## src/rtl/systolic_drain_if.sv

```systemverilog
// Handshake bundle between the systolic array bottom row, the drain buffer
// and the downstream element consumer.
interface systolic_drain_if #(
    parameter int N = 4
);
    localparam int CW = (N > 1) ? $clog2(N) : 1;

    logic          cap_valid;
    logic [23:0]   row_in [N];
    logic          cap_ready;
    logic          out_valid;
    logic [23:0]   out_data;
    logic          out_ready;
    logic [CW-1:0] out_col;
    logic          out_last;
    logic          overflow;

    modport master (
        output cap_valid, row_in, out_ready,
        input  cap_ready, out_valid, out_data, out_col, out_last, overflow
    );

    modport slave (
        input  cap_valid, row_in, out_ready,
        output cap_ready, out_valid, out_data, out_col, out_last, overflow
    );
endinterface

```

## src/rtl/systolic_drain.sv

```systemverilog
// Row FIFO that captures bottom-row psums of a systolic array and
// serializes them one element per cycle, column-major within each row.
module systolic_drain #(
    parameter int N     = 4,
    parameter int DEPTH = 4
) (
    input logic             clk,
    input logic             rst,
    systolic_drain_if.slave bus
);
    localparam int AW = $clog2(DEPTH);
    localparam int CW = (N > 1) ? $clog2(N) : 1;
    localparam int KW = AW + 1;
    localparam logic [KW-1:0] FULL  = KW'(DEPTH);
    localparam logic [CW-1:0] LASTC = CW'(N - 1);

    logic [23:0]   r_mem [DEPTH][N];
    logic [AW-1:0] r_wptr;
    logic [AW-1:0] r_rptr;
    logic [KW-1:0] r_count;
    logic [CW-1:0] r_col;
    logic [CW-1:0] r_row;
    logic          r_ovf;

    logic w_full;
    logic w_empty;
    logic w_push;
    logic w_drop;
    logic w_xfer;
    logic w_pop;
    logic w_valid;

    assign w_full  = (r_count == FULL);
    assign w_empty = (r_count == '0);
    assign w_push  = bus.cap_valid && !w_full;
    assign w_drop  = bus.cap_valid && w_full;
    assign w_xfer  = !w_empty && bus.out_ready;
    assign w_pop   = w_xfer && (r_col == LASTC);

    // Storage is never reset; only pointers and count define what is live.
    always_ff @(posedge clk) begin
        if (w_push) begin
            r_mem[r_wptr] <= bus.row_in;
        end
    end

    always_ff @(posedge clk) begin
        if (rst) begin
            r_wptr  <= '0;
            r_rptr  <= '0;
            r_count <= '0;
            r_col   <= '0;
            r_row   <= '0;
            r_ovf   <= 1'b0;
        end else begin
            if (w_push) begin
                r_wptr <= r_wptr + 1'b1;
            end
            if (w_pop) begin
                r_rptr <= r_rptr + 1'b1;
            end
            if (w_push && !w_pop) begin
                r_count <= r_count + 1'b1;
            end else if (!w_push && w_pop) begin
                r_count <= r_count - 1'b1;
            end
            if (w_xfer) begin
                r_col <= (r_col == LASTC) ? '0 : r_col + 1'b1;
            end
            if (w_pop) begin
                r_row <= (r_row == LASTC) ? '0 : r_row + 1'b1;
            end
            if (w_drop) begin
                r_ovf <= 1'b1;
            end
        end
    end

    // Outputs are forced idle while rst is held, before state clears.
    assign w_valid       = !rst && !w_empty;
    assign bus.cap_ready = rst || !w_full;
    assign bus.out_valid = w_valid;
    assign bus.out_data  = w_valid ? r_mem[r_rptr][r_col] : '0;
    assign bus.out_col   = rst ? '0 : r_col;
    assign bus.out_last  = w_valid && (r_row == LASTC) && (r_col == LASTC);
    assign bus.overflow  = !rst && r_ovf;
endmodule

```

## src/flat_wrapper.sv

```systemverilog
// flat-port wrapper written by rule: the top's interface ports become plain ports
module systolic_drain_flat 
#(
    parameter int N     = 4,
    parameter int DEPTH = 4
)
  (clk, rst, bus_cap_valid, bus_row_in, bus_out_ready, bus_cap_ready, bus_out_valid, bus_out_data, bus_out_col, bus_out_last, bus_overflow);
  systolic_drain_if #(.N(N)) bus_i ();
  input logic clk;
  input logic rst;
  input wire logic [$bits(bus_i.cap_valid)-1:0] bus_cap_valid;
  input wire logic [$bits(bus_i.row_in)-1:0] bus_row_in;
  input wire logic [$bits(bus_i.out_ready)-1:0] bus_out_ready;
  output wire logic [$bits(bus_i.cap_ready)-1:0] bus_cap_ready;
  output wire logic [$bits(bus_i.out_valid)-1:0] bus_out_valid;
  output wire logic [$bits(bus_i.out_data)-1:0] bus_out_data;
  output wire logic [$bits(bus_i.out_col)-1:0] bus_out_col;
  output wire logic [$bits(bus_i.out_last)-1:0] bus_out_last;
  output wire logic [$bits(bus_i.overflow)-1:0] bus_overflow;
  assign bus_i.cap_valid = bus_cap_valid;
  assign bus_i.row_in = {>>{bus_row_in}};
  assign bus_i.out_ready = bus_out_ready;
  assign bus_cap_ready = bus_i.cap_ready;
  assign bus_out_valid = bus_i.out_valid;
  assign bus_out_data = bus_i.out_data;
  assign bus_out_col = bus_i.out_col;
  assign bus_out_last = bus_i.out_last;
  assign bus_overflow = bus_i.overflow;
  systolic_drain #(.N(N), .DEPTH(DEPTH)) u_core (.clk(clk), .rst(rst), .bus(bus_i));
endmodule
```

## config.mk

```make
export PLATFORM = asap7
export DESIGN_NAME = systolic_drain_flat
export DESIGN_NICKNAME = d
export VERILOG_FILES = /design/src/rtl/systolic_drain_if.sv /design/src/rtl/systolic_drain.sv /design/src/flat_wrapper.sv
export SDC_FILE = /design/constraint.sdc
export NUM_CORES = 1
export LEC_CHECK = 0
export ABC_CLOCK_PERIOD_IN_PS = 260
export BUFFER_PORTS_ARGS = -buffer_cell BUFx2_ASAP7_75t_R
export CAP_MARGIN = 40
export CORE_UTILIZATION = 61
export CORNER = BC
export CTS_CLUSTER_SIZE = 12
export DETAILED_ROUTE_END_ITERATION = 10
export MAX_ROUTING_LAYER = M5
export PLACE_DENSITY = 0.81
export SYNTH_ARGS = -nofsm -noshare
export SYNTH_HDL_FRONTEND = slang
export SYNTH_SLANG_ARGS = --single-unit
export TNS_END_PERCENT = 100
```

## constraint.sdc

```tcl
# times in ps, capacitances in fF
create_clock -name clk -period 260 [get_ports clk]
set_input_delay 13 -clock clk [delete_from_list [all_inputs] [get_ports clk]]
set_output_delay 13 -clock clk [all_outputs]
set_load 2 [all_outputs]
```

## asap7_excerpts/config.mk

```make
# From asap7/config.mk (excerpt)
# The design's config.mk overrides what is set with ?=.
export DONT_USE_CELLS          = *x1p*_ASAP7* *xp*_ASAP7*
export DONT_USE_CELLS          += SDF* ICG*
export IO_PLACER_H             ?= M4
export IO_PLACER_V             ?= M5
export PLACE_DENSITY ?= 0.60
export MIN_ROUTING_LAYER       ?= M2
export MIN_CLK_ROUTING_LAYER   ?= M4
export MAX_ROUTING_LAYER       ?= M7
```

## asap7_excerpts/tech.lef

```lef
# From asap7/lef/asap7_tech_1x_201209.lef (excerpt)
LAYER M2
  TYPE ROUTING ;
  DIRECTION HORIZONTAL ;
  WIDTH 0.018 ;
  PITCH 0.045 0.036 ;
END M2
LAYER M3
  TYPE ROUTING ;
  DIRECTION VERTICAL ;
  PITCH 0.036 ;
  WIDTH 0.018 ;
END M3
LAYER M4
  TYPE ROUTING ;
  DIRECTION HORIZONTAL ;
  PITCH 0.048 ;
  WIDTH 0.024 ;
END M4
LAYER M5
  TYPE ROUTING ;
  DIRECTION VERTICAL ;
  PITCH 0.048 ;
  WIDTH 0.024 ;
END M5
LAYER M6
  TYPE ROUTING ;
  DIRECTION HORIZONTAL ;
  PITCH 0.064 ;
  WIDTH 0.032 ;
END M6
LAYER M7
  TYPE ROUTING ;
  DIRECTION VERTICAL ;
  PITCH 0.064 ;
  WIDTH 0.032 ;
  TYPE ROUTING ;
  DIRECTION VERTICAL ;
END M7
# From asap7/lef/asap7sc7p5t_28_R_1x_220121a.lef (excerpt)
SITE asap7sc7p5t
  CLASS CORE ;
  SIZE 0.054 BY 0.270 ;
END asap7sc7p5t
```

## asap7_excerpts/setRC.tcl

```tcl
# From asap7/setRC.tcl (excerpt)
# Resistance in kohm and capacitance in fF, per um of wire. Final timing uses extracted values instead.
set_layer_rc -layer M2 -resistance 4.62311E-02 -capacitance 1.84542E-01
set_layer_rc -layer M3 -resistance 3.63251E-02 -capacitance 1.53955E-01
set_layer_rc -layer M4 -resistance 2.03083E-02 -capacitance 1.89434E-01
set_layer_rc -layer M5 -resistance 1.93005E-02 -capacitance 1.71593E-01
set_layer_rc -layer M6 -resistance 1.18619E-02 -capacitance 1.76146E-01
set_layer_rc -layer M7 -resistance 1.25311E-02 -capacitance 1.47030E-01
set_wire_rc -signal -resistance 3.23151E-02 -capacitance 1.73323E-01
set_wire_rc -clock -resistance 5.13971E-02 -capacitance 1.44549E-01
```

## asap7_excerpts/cells.lib

```liberty
/* Excerpt of the cell library that the flow read, with its values unchanged. Cells: for some kinds
   of gate, the type with the most total area after synthesis of run 1. Some cells of the worst
   setup path after synthesis of run 1 are included. Some of that path's arcs have their delay
   table, with only the index points near the path's slews and loads. Where several tables fit an
   arc's edges, the slowest sets its delay; tables that set no delay on this path are left out. The
   other tables are samples, cut to their first index points. Units and nominal conditions, the same
   in each file, are given once. Other cells, attributes and tables are omitted. */
/* asap7/lib/NLDM/asap7sc7p5t_AO_RVT_FF_nldm_211120.lib.gz */
library (asap7sc7p5t_AO_RVT_FF_nldm_211120) {
  delay_model : table_lookup;
  capacitive_load_unit (1,ff);
  leakage_power_unit : "1pW";
  time_unit : "1ps";
  voltage_unit : "1V";
  nom_temperature : 0;
  nom_voltage : 0.77;
  operating_conditions (PVT_0P77V_0C) {
    process : 1;
    temperature : 0;
    voltage : 0.77;
  }
  lu_table_template (delay_template_7x7_x1) {
    variable_1 : input_net_transition;
    variable_2 : total_output_net_capacitance;
  }
  cell (AO21x1_ASAP7_75t_R) {
    area : 0.08748;
    leakage_power () {
      value : 82.0151;
    }
    pin (Y) {
      direction : output;
      function : "(A1 * A2) + (B)";
    }
    pin (A1) {
      direction : input;
      capacitance : 0.620008;
      rise_capacitance : 0.620008;
      fall_capacitance : 0.611597;
    }
    pin (A2) {
      direction : input;
      capacitance : 0.634173;
      rise_capacitance : 0.634173;
      fall_capacitance : 0.634001;
    }
    pin (B) {
      direction : input;
      capacitance : 0.634463;
      rise_capacitance : 0.626818;
      fall_capacitance : 0.634463;
    }
  }
  cell (AOI21x1_ASAP7_75t_R) {
    area : 0.11664;
    pin (Y) {
      direction : output;
      function : "(!A1 * !B) + (!A2 * !B)";
      timing () {
        related_pin : "A1";
        timing_sense : negative_unate;
        timing_type : combinational;
        cell_rise (delay_template_7x7_x1) {
          index_1 ("10, 20");
          index_2 ("0.36, 0.72");
          values ( \
            "6.90835, 8.06032", \
            "8.19471, 9.52115" \
          );
        }
      }
    }
    pin (A1) {
      direction : input;
      capacitance : 1.23979;
      rise_capacitance : 1.22328;
      fall_capacitance : 1.23979;
    }
    pin (A2) {
      direction : input;
      capacitance : 1.08977;
      rise_capacitance : 1.08884;
      fall_capacitance : 1.08977;
    }
    pin (B) {
      direction : input;
      capacitance : 1.24162;
      rise_capacitance : 1.24162;
      fall_capacitance : 1.23913;
    }
  }
}
/* asap7/lib/NLDM/asap7sc7p5t_INVBUF_RVT_FF_nldm_220122.lib.gz */
library (asap7sc7p5t_INVBUF_RVT_FF_nldm_211120) {
  lu_table_template (delay_template_7x7_x1) {
    variable_1 : input_net_transition;
    variable_2 : total_output_net_capacitance;
  }
  cell (BUFx3_ASAP7_75t_R) {
    area : 0.08748;
    pin (Y) {
      direction : output;
      function : "A";
      timing () {
        related_pin : "A";
        timing_sense : positive_unate;
        timing_type : combinational;
        cell_fall (delay_template_7x7_x1) {
          index_1 ("10, 20, 40");
          index_2 ("2.88, 5.76, 11.52, 23.04");
          values ( \
            "15.4008, 18.1104, 22.91, 31.9999", \
            "18.4813, 21.196, 26.0084, 35.091", \
            "23.1935, 26.0286, 30.9357, 40.0614" \
          );
        }
      }
    }
    pin (A) {
      direction : input;
      capacitance : 0.693513;
      rise_capacitance : 0.693366;
      fall_capacitance : 0.693513;
    }
  }
}
/* asap7/lib/NLDM/asap7sc7p5t_SIMPLE_RVT_FF_nldm_211120.lib.gz */
library (asap7sc7p5t_SIMPLE_RVT_FF_nldm_250407) {
  lu_table_template (delay_template_7x7) {
    variable_1 : input_net_transition;
    variable_2 : total_output_net_capacitance;
  }
  cell (AND2x2_ASAP7_75t_R) {
    area : 0.08748;
    cell_leakage_power : 91.3895;
    leakage_power () {
      value : 91.3895;
    }
    pin (Y) {
      direction : output;
      function : "(A * B)";
    }
    pin (A) {
      direction : input;
      capacitance : 0.565527;
      rise_capacitance : 0.565527;
      fall_capacitance : 0.554236;
    }
    pin (B) {
      direction : input;
      capacitance : 0.577011;
      rise_capacitance : 0.576139;
      fall_capacitance : 0.577011;
    }
  }
  cell (AND3x1_ASAP7_75t_R) {
    area : 0.08748;
    pin (Y) {
      direction : output;
      function : "(A * B * C)";
      timing () {
        related_pin : "C";
        timing_sense : positive_unate;
        timing_type : combinational;
        cell_fall (delay_template_7x7) {
          index_1 ("10, 20, 40");
          index_2 ("2.88, 5.76");
          values ( \
            "18.5917, 25.3606", \
            "21.5274, 28.2997", \
            "25.6933, 32.5355" \
          );
        }
      }
    }
    pin (A) {
      direction : input;
      capacitance : 0.653322;
      rise_capacitance : 0.652422;
      fall_capacitance : 0.653322;
    }
    pin (B) {
      direction : input;
      capacitance : 0.612447;
      rise_capacitance : 0.612447;
      fall_capacitance : 0.601276;
    }
    pin (C) {
      direction : input;
      capacitance : 0.645417;
      rise_capacitance : 0.645417;
      fall_capacitance : 0.633478;
    }
  }
  cell (FAx1_ASAP7_75t_R) {
    area : 0.20412;
    pin (CON) {
      direction : output;
      function : "(!A * !B) + (!A * !CI) + (!B * !CI)";
      timing () {
        related_pin : "CI";
        timing_sense : negative_unate;
        timing_type : combinational;
        when : "(!A * B)";
        cell_rise (delay_template_7x7) {
          index_1 ("5, 10");
          index_2 ("1.44, 2.88");
          values ( \
            "17.357, 24.9282", \
            "18.8075, 26.4331" \
          );
        }
      }
    }
    pin (SN) {
      direction : output;
      function : "(A * B * !CI) + (A * !B * CI) + (!A * B * CI) + (!A * !B * !CI)";
    }
    pin (A) {
      direction : input;
      capacitance : 2.04328;
      rise_capacitance : 2.04328;
      fall_capacitance : 2.0414;
    }
    pin (B) {
      direction : input;
      capacitance : 2.24198;
      rise_capacitance : 2.23871;
      fall_capacitance : 2.24198;
    }
    pin (CI) {
      direction : input;
      capacitance : 1.65129;
      rise_capacitance : 1.64904;
      fall_capacitance : 1.65129;
    }
  }
  cell (NOR2x1_ASAP7_75t_R) {
    area : 0.08748;
    cell_leakage_power : 45.8729;
    leakage_power () {
      value : 45.8729;
    }
    pin (Y) {
      direction : output;
      function : "(!A * !B)";
    }
    pin (A) {
      direction : input;
      capacitance : 1.08944;
      rise_capacitance : 1.05275;
      fall_capacitance : 1.08944;
    }
    pin (B) {
      direction : input;
      capacitance : 1.10419;
      rise_capacitance : 1.10419;
      fall_capacitance : 1.10223;
    }
  }
  cell (NOR3x1_ASAP7_75t_R) {
    area : 0.16038;
    pin (Y) {
      direction : output;
      function : "(!A * !B * !C)";
      timing () {
        related_pin : "A";
        timing_sense : negative_unate;
        timing_type : combinational;
        cell_fall (delay_template_7x7) {
          index_1 ("20, 40, 80");
          index_2 ("1.44, 2.88");
          values ( \
            "12.4951, 16.6124", \
            "15.8204, 21.1635", \
            "20.3551, 27.2455" \
          );
        }
      }
    }
    pin (A) {
      direction : input;
      capacitance : 1.43523;
      rise_capacitance : 1.43523;
      fall_capacitance : 1.43052;
    }
    pin (B) {
      direction : input;
      capacitance : 1.39649;
      rise_capacitance : 1.34722;
      fall_capacitance : 1.39649;
    }
    pin (C) {
      direction : input;
      capacitance : 1.3572;
      rise_capacitance : 1.30257;
      fall_capacitance : 1.3572;
    }
  }
  cell (OR4x1_ASAP7_75t_R) {
    area : 0.10206;
    pin (Y) {
      direction : output;
      function : "(A) + (B) + (C) + (D)";
      timing () {
        related_pin : "D";
        timing_sense : positive_unate;
        timing_type : combinational;
        cell_fall (delay_template_7x7) {
          index_1 ("10, 20");
          index_2 ("1.44, 2.88, 5.76");
          values ( \
            "29.148, 33.85, 41.7729", \
            "30.6621, 35.3639, 43.2724" \
          );
        }
      }
    }
    pin (A) {
      direction : input;
      capacitance : 0.65693;
      rise_capacitance : 0.65693;
      fall_capacitance : 0.65538;
    }
    pin (B) {
      direction : input;
      capacitance : 0.613645;
      rise_capacitance : 0.602144;
      fall_capacitance : 0.613645;
    }
    pin (C) {
      direction : input;
      capacitance : 0.612334;
      rise_capacitance : 0.599666;
      fall_capacitance : 0.612334;
    }
    pin (D) {
      direction : input;
      capacitance : 0.630443;
      rise_capacitance : 0.61667;
      fall_capacitance : 0.630443;
    }
  }
}
/* asap7/lib/NLDM/asap7sc7p5t_SEQ_RVT_FF_nldm_220123.lib */
library (asap7sc7p5t_SEQ_RVT_FF_nldm_220123) {
  lu_table_template (delay_template_7x7) {
    variable_1 : input_net_transition;
    variable_2 : total_output_net_capacitance;
  }
  power_lut_template (passive_power_template_7x1) {
    variable_1 : input_transition_time;
  }
  cell (DFFHQNx1_ASAP7_75t_R) {
    area : 0.2916;
    leakage_power () {
      value : 150.698;
    }
    pin (QN) {
      direction : output;
      function : "IQN";
      timing () {
        related_pin : "CLK";
        timing_sense : non_unate;
        timing_type : rising_edge;
        cell_fall (delay_template_7x7) {
          index_1 ("5, 10");
          index_2 ("5.76, 11.52");
          values ( \
            "50.4255, 65.2031", \
            "51.954, 66.7169" \
          );
        }
      }
    }
    pin (CLK) {
      direction : input;
      capacitance : 0.52201;
      rise_capacitance : 0.517449;
      fall_capacitance : 0.52201;
      internal_power () {
        when : "(!D * !QN)";
        fall_power (passive_power_template_7x1) {
          index_1 ("5, 10");
          values ( \
            "0.729938, 0.724046" \
          );
        }
      }
    }
    pin (D) {
      direction : input;
      capacitance : 0.62135;
      rise_capacitance : 0.62135;
      fall_capacitance : 0.619256;
    }
    ff (IQN,IQNN) {
      clocked_on : "CLK";
      next_state : "!D";
    }
  }
}
```

## Use of the excerpt's cells after synthesis of run 1

Instances and area:

| cell | number | area of all instances (µm²) |
|---|---|---|
| DFFHQNx1 | 398 | 116.057 |
| AO21x1 | 473 | 41.378 |
| NOR2x1 | 317 | 27.731 |
| AND2x2 | 171 | 14.959 |
| BUFx3 | 36 | 3.149 |
| OR4x1 | 26 | 2.654 |
| AND3x1 | 10 | 0.875 |
| FAx1 | 1 | 0.204 |
| NOR3x1 | 1 | 0.160 |
| AOI21x1 | 1 | 0.117 |
| other types (20) | 535 | 50.782 |
| all cells | 1,969 | 258.066 |

## Worst setup path after synthesis of run 1, arc by arc

No wires, ideal clock.

- Path kind: reg-to-reg
- Launch clock arrival: 0.0 ps

Arcs:

| cell | pins | transitions | input slew (ps) | output load (fF) | arc delay (ps) | output arrival (ps) |
|---|---|---|---|---|---|---|
| DFFHQNx1 | CLK -> QN | rise -> fall | 0.0 | 6.14 | 49.9 | 49.9 |
| AND3x1 | C -> Y | fall -> fall | 40.0 | 2.92 | 25.8 | 75.7 |
| OR4x1 | D -> Y | fall -> fall | 17.0 | 1.61 | 30.8 | 106.4 |
| BUFx3 | A -> Y | fall -> fall | 15.0 | 8.77 | 22.2 | 128.6 |
| AND2x2 | B -> Y | fall -> fall | 17.7 | 1.65 | 18.3 | 146.9 |
| FAx1 | CI -> CON | fall -> rise | 7.8 | 2.09 | 21.6 | 168.5 |
| NOR3x1 | A -> Y | rise -> fall | 43.7 | 1.73 | 17.3 | 185.9 |
| OR3x1 | C -> Y | fall -> fall | 19.3 | 1.24 | 24.1 | 209.9 |
| AOI21x1 | A1 -> Y | fall -> rise | 11.2 | 0.62 | 7.9 | 217.8 |

- Data arrival time: 217.8 ps
- Data required time: 245.8 ps
- Path slack: 28.0 ps

==> impl_results.md, run 1 <==
- Worst-Margin Slew: 123.4 ps
- Final period util: 1.168
- Avg Synthesized Cell Area: 0.1311 sq um
- Drc violations: 0
- Main combinational cell family by area after synthesis: compound AO/OA/AOI/OAI gates
- Pre-CTS setup slack: 25.85 ps
- First-pass GRT wire length: 9826 um
- Vias: 20380
- Layout Utilization: 0.7837
- Top cell by count, worst path: BUFx6f
- Final Net Count: 2732
- Flops & latches, synth: 398
- Hold depth: 6
- Hold Crit Start: bus_row_in[10]
- Register area share after synthesis: 0.4497
- Total negative slack: -952.8 ps
- Mapped Nets: 2070
- Core ar.: 415.5 sq um
- CP endpoint kind: output pin
- WL M4: 697 um
- Clock sink count: 398
- Setup violations, final: 24
- DR pass1 iterations: 4
- Die Wd: 22.57 um
- Clk_skew: 4.639 ps
- Total congestion overflow: 0
- PwrDens: 31040 nW/um^2
- Hold Path Class: in -> reg
- Clk Latency, worst-skew pair: 76 ps
- Critical Path AT: 291 ps
- Commonest non-fill, non-tap cell in the layout: BUFx2
- M3 routed WL: 3488 um
- Die Height: 22.57 um
- CTS tree: done
- Critical path depth: 8
- Io pins: 130
- Critical-path top delay cell: DFFHQNx3
- Synthesized area: 258.1 sq um
- Number of cell rows: 75
- CTS max path bufs: 3
- Synth area leader: DFFHQNx1
- Worst r2r path cells: 7
- Critical Path Fanout Max: 7
- Slew Limit Fails: 0
- CP delay by family, top: buffers and inverters
- Post-route ant nets: 0
- Final wirelength: 6555 um
- Relative slew slack: 0.6142
- Outcome: finished, violations left
- ANT cells: 0
- Synthesized netlist cell count: 1969
- Failing checks: negative setup slack
- CP Buf/Inv Count: 4
- DP HPWL: 3735 um
- Yosys warnings: 1
- Simple-gate area share of the yosys netlist: 0.2214
- Vias in the first global route: 18800
- Area fraction of the dominant cell type after synthesis: 0.4497
- RSZ-0062 raised after global routing: yes
- Pleak: 212.5 nW
- Total Routing Usage GR: 0.1956
- Most used DFF post-synth: DFFHQNx1
- Adder-cell share of the synthesized area: 0.0007910
- Peak supply drop: 10.34 mV
- M2 Wirelength: 2142 um
- Layout cell share with drive strength beyond 1: 0.4390
- Synth area leaders: DFFHQNx1 (45%), AO21x1 (16%), NOR2x1 (11%)
- Final Total Pwr: 10.11 mW
- FMAX: 3294 MHz
- Fin crit period: 303.6 ps
- WP data required: 247 ps
- Num CTS Buffers: 45
- Syn-to-layout area delta: 26.19%
- Drt initial violations: 522
- DR WL/cell: 2.329 um
- WS Path Type: reg -> out
- Max stage delay on crit path: 51 ps
- Full die area: 509.3 sq um
- Post-synth ARST share: 0
- Xor/xnor share of the synthesized area: 0.003729
- Final Hold Fails: 0
- Commonest non-fill, non-tap cells in the layout: BUFx2 (685), AO21x1 (473), DFFHQNx1 (395)
- CP cell instances: BUFx6f > BUFx12f > BUFx6f > NAND2x1 > OA211x2 > OR4x1 > AO22x1 > BUFx2
- Drt via density: 7.239
- Compound-Gate Fraction of Synth Area: 0.2534
- # port buffers: 129
- Starting density of the core: 0.6211
- RD Place Congestion: 0.6139
- Highest metal used: M5
- Root Driver: BUFx4
- Worst Setup Start Kind: flop
- Largest net degree at the start of global routing: 57
- Clock transition at path regs: 13 ps
- H-tree Lvls: 2
- Final Worst Setup Slack: -43.60 ps
- Max_cap viols: 0
- Post-synth cell types: 30
- RR Startpoint: u_core.r_count[0]
layer usage:
layer / track usage / up-vias
M7: - / -
M4: 0.03207 / 201
M2: 0.3173 / 10880
M6: - / 0
M5: 0.03575 / 0
M3: 0.3393 / 1368
M1: - / 7926
power by group:
group | leakage, nW | internal [mW] | switching [mW]
clock network | 10.5 | 1.19 | 0.845
logic | 140 | 2.02 | 1.32
registers | 61.9 | 4.06 | 0.683
worst paths after layout:
kind                                       endpoint  slack (ps)
worst max-delay path                bus_out_data[9]         -44
worst min register to register  u_core.r_mem[3][14]          45
worst min-delay path            u_core.r_mem[1][10]           3
worst max register to register  u_core.r_mem[3][66]          12
final cells by class:
cell class	count	area, sq um
multi-input cells	1312	125.4
flip-flops and latches	398	116.1
fillers	1706	89.87
repair buffers	765	62.48
clock buffers	81	12.42
inverters	109	4.855
well taps	150	4.374
synth_stat cells (3+ instances only):
cell type,number
AO21x1,473
OR4x1,26
BUFx2,92
OA211x2,106
XOR2x2,3
NAND2x1,99
BUFx6f,20
AO22x1,43
AOI221x1,19
BUFx3,36
OR3x1,8
AND2x2,171
OA21x2,3
AND3x1,10
NOR2x1,317
XNOR2x2,3
OR2x2,12
DFFHQNx1,398
OAI21x1,5
INVx1,109
AOI211x1,5
metrics by stage:
step | hold WS [ps] | std cells | cell area, sq um
2_1_floorplan | 14.65 | 1969 | 258.1
5_1_grt | 0.5450 | 2815 | 325.7
3_3_place_gp | 31.66 | 2145 | 265.3
6_report | 3.130 | 2815 | 325.7
4_1_cts | -46.61 | 2711 | 317.4
3_5_place_dp | 32.21 | 2145 | 265.3
cell families (layout without fill, tap and decap cells):
kind of cell    Yosys count  count (layout)
compound gates          657             657
buf+inv                 261             955
simple gates            646             648
flops                   398             398
fa+ha+maj                 1               1
xor+xnor                  6               6
flip-flops by register name (all words and copies together), names as in the netlist, named ones only:
register        cells
u_core.r_row        2
u_core.r_count      3
u_core.r_wptr       2
u_core.r_rptr       2
u_core.r_mem      384
u_core.r_ovf        1
u_core.r_col        2
worst min-delay path, cell delays in order:
cell and delay, ps:
BUFx2 10, BUFx2 12, BUFx2 12, BUFx2 12, BUFx2 15, AO21x1 15
timing repair:
action,in CTS,in global routing
endpoints found under the hold margin,398,94
setup buffers,15,0
pin swaps,22,11
hold buffers,454,103
gates resized for setup,90,16
setup endpoints to repair,24,24
cloned,16,1
No activity file was read; power rests on OpenSTA's default activity.
==> inputs of run 2 (changes only) <==
--- a/config.mk
+++ b/config.mk
@@ -14,6 +14,7 @@
 export DETAILED_ROUTE_END_ITERATION = 10
 export MAX_ROUTING_LAYER = M5
 export PLACE_DENSITY = 0.81
+export REMOVE_ABC_BUFFERS = 1
 export SYNTH_ARGS = -nofsm -noshare
 export SYNTH_HDL_FRONTEND = slang
 export SYNTH_SLANG_ARGS = --single-unit
==> run 2 against run 1 <==
Against the previous run:
- the flow still finishes with violations (negative setup slack)
- maximum frequency is 1.7% higher
- wire length is 5.8% lower
- combinational power hardly changed
- total power is 3.4% lower
- largest cell class unchanged
- largest power group unchanged
==> impl_results.md, run 2 (same netlist as run 1, synthesis figures left out) <==
- WL M4: 615 um (-12%)
- RR Startpoint: u_core.r_count[0]
- Outcome: finished, violations left
- Commonest non-fill, non-tap cells in the layout: BUFx2 (707), AO21x1 (473), DFFHQNx1 (395)
- Clock sink count: 398 (unchanged)
- Clk_skew: 5.127 ps (+0.4888 ps)
- Total Routing Usage GR: 0.1797 (-0.01597)
- Drt via density: 7.198 (-0.56%)
- FMAX: 3351 MHz (+1.7%)
- Worst-Margin Slew: 96.83 ps (-26.61 ps)
- Vias: 20420 (+0.22%)
- RSZ-0062 raised after global routing: yes
- Full die area: 509.3 sq um (unchanged)
- Final Total Pwr: 9.761 mW (-3.4%)
- Die Wd: 22.57 um (unchanged)
- CTS tree: done
- RD Place Congestion: 0.6279 (+2.3%)
- Hold EP: u_core.r_mem[3][55]
- Sw frac: 0.2827 (+0.001392)
- CP cell instances: BUFx6f > BUFx24 > NAND2x1 > OA211x2 > OR4x1 > AO22x2 > BUFx3
- Final Worst Setup Slack: -38.41 ps (+5.188 ps)
- ANT cells: 0 (unchanged)
- Hold Crit Start: bus_row_in[55]
- Combinational fraction of design power: 0.339 (+0.009)
- CP Buf/Inv Count: 3 (-1)
- Slack of the worst reg-to-reg path: 6 ps (-6 ps)
- Core ar.: 415.5 sq um (unchanged)
- Max_cap viols: 0 (unchanged)
- DR pass1 iterations: 5 (+1)
- Final Net Count: 2764 (+1.2%)
- Pleak: 215.2 nW (+1.3%)
- Number of flip-flops in the largest register: 384 (unchanged)
- # port buffers: 129 (unchanged)
- Num CTS Buffers: 45 (unchanged)
- Worst Setup Start Kind: flop
- Final Instance Area: 326.5 sq um (+0.27%)
- First-pass GRT wire length: 9252 um (-5.8%)
- Total congestion overflow: 0 (unchanged)
- M2 Wirelength: 2193 um (+2.4%)
- WP data required: 247 ps (about the same)
- Starting density of the core: 0.6211 (unchanged)
- Sw Pwr: 2.759 mW (-3.0%)
- Slew Limit Fails: 0 (unchanged)
- Commonest non-fill, non-tap cell in the layout: BUFx2
- Peak supply drop: 9.871 mV (-4.5%)
- Syn-to-layout area delta: 26.53%
- Root Driver: BUFx4
- Clk Latency, worst-skew pair: 77 ps (about the same)
- Hold Path Class: in -> reg
- Vias in the first global route: 18690 (-0.59%)
- Layout cell share with drive strength beyond 1: 0.4447 (+0.005710)
- Setup violations, final: 24 (unchanged)
- Post-route ant nets: 0 (unchanged)
- CP delay by family, top: buffers and inverters
- Layout Utilization: 0.7858 (+0.002106)
- Most flops, register: u_core.r_mem
- Relative slew slack: 0.6974 (+0.08317)
- Placed cell areas: 265.7 sq um (+0.16%)
- Critical-path top delay cell: DFFHQNx3
- Final period util: 1.148 (-0.01995)
- DP HPWL: 3230 um (-14%)
- WS Path Type: reg -> out
- Sequential share of power: 0.486 (+0.017)
- DR WL/cell: 2.177 um (-6.5%)
- Final Hold Fails: 0 (unchanged)
- Critical Path Fanout Max: 15 (+8)
- M3 routed WL: 3179 um (-8.9%)
- Die Height: 22.57 um (unchanged)
- Failing checks: negative setup slack
- Fin crit period: 298.4 ps (-5.188 ps)
- Drt initial violations: 399 (-24%)
- PwrDens: 29890 nW/um^2 (-3.7%)
- Hold depth: 6 (unchanged)
- Cell Int Power: 7.001 mW (-3.6%)
- Top flop regs: u_core.r_mem: 384 flops, u_core.r_count: 3 flops
- Number of cell rows: 75 (unchanged)
- Largest net degree at the start of global routing: 49 (-14%)
- CP endpoint kind: output pin
- Drc violations: 0 (unchanged)
- H-tree Lvls: 2 (unchanged)
- CTS max path bufs: 3 (unchanged)
- Io pins: 130 (unchanged)
- Max stage delay on crit path: 53 ps (+2 ps)
- Reg2reg end: u_core.r_mem[2][43]
- Final wirelength: 6177 um (-5.8%)
- Critical Path AT: 285 ps (-5 ps)
- Worst r2r path cells: 7 (unchanged)
- Clock transition at path regs: 12 ps (about the same)
- Clk pwr share: 0.175 (-0.026)
==> run 2: final cells by class <==
cell class | count | area [sq um]
clock buffer | 70 | 9.710
clock inverter | 1 | 0.07290
fill | 1895 | 89.00
inverter | 109 | 4.913
multi-input combinational | 1313 | 125.4
sequential | 398 | 116.1
tap | 150 | 4.374
timing repair buffer | 796 | 65.93
==> run 2: worst min-delay path: stages <==
cell	delay [ps]
BUFx2	10
BUFx2	12
BUFx2	12
BUFx2	12
BUFx2	15
AO21x1	15
==> run 2: how the worst max path moves through the flow <==
stage | to | slack, ps | start | depth (start not counted)
after floorplan | bus_out_data[0] | -545 | flop | 5
after global placement | bus_out_data[10] | 31 | flop | 7
after detailed placement | bus_out_data[15] | 31 | u_core.r_col[0] | 6
after CTS | bus_out_data[18] | -36 | flop | 8
after global routing | bus_out_data[23] | -46 | flop | 8
final | bus_out_data[4] | -38 | flop | 7
==> run 2: timing repair <==
item	in CTS	in global routing
endpoints found under the setup margin	24	25
hold buffers	453	122
endpoints found under the hold margin	398	105
pin swaps	10	24
resized for setup	78	32
cloned	15	7
setup buffers	18	2
==> run 2: per-stage QoR <==
step	hold slack (ps)	worst slack [ps]	setup TNS, ps	instances
4_1_cts	-48.23	-36.28	-797.7	2706
2_1_floorplan	7.734	-544.5	-100164	1817
3_3_place_gp	32.10	31.18	0	2149
5_1_grt	-0.4447	-46.04	-1053	2837
3_5_place_dp	32.37	31.15	0	2149
6_report	2.434	-38.41	-839.1	2837
==> run 2: power groups by stage <==
stage          sequential, mW  clock [mW]  combinational, mW
2_1_floorplan            4.73           0               2.57
5_1_grt                  4.79        1.77               3.44
3_3_place_gp             4.78           0               2.72
3_5_place_dp             4.79           0               2.75
6_report                 4.74        1.71               3.31
4_1_cts                  4.72        1.70               3.14
==> run 2: routing by layer <==
| metal | GRT usage | part of all wire | up-vias |
|---|---|---|---|
| M1 | - | - | 7981 |
| M2 | 0.3150 | 0.36 | 10900 |
| M3 | 0.2988 | 0.51 | 1351 |
| M4 | 0.02184 | 0.10 | 192 |
| M5 | 0.03163 | 0.030 | 0 |
| M6 | - | 0 | 0 |
| M7 | - | 0 | - |
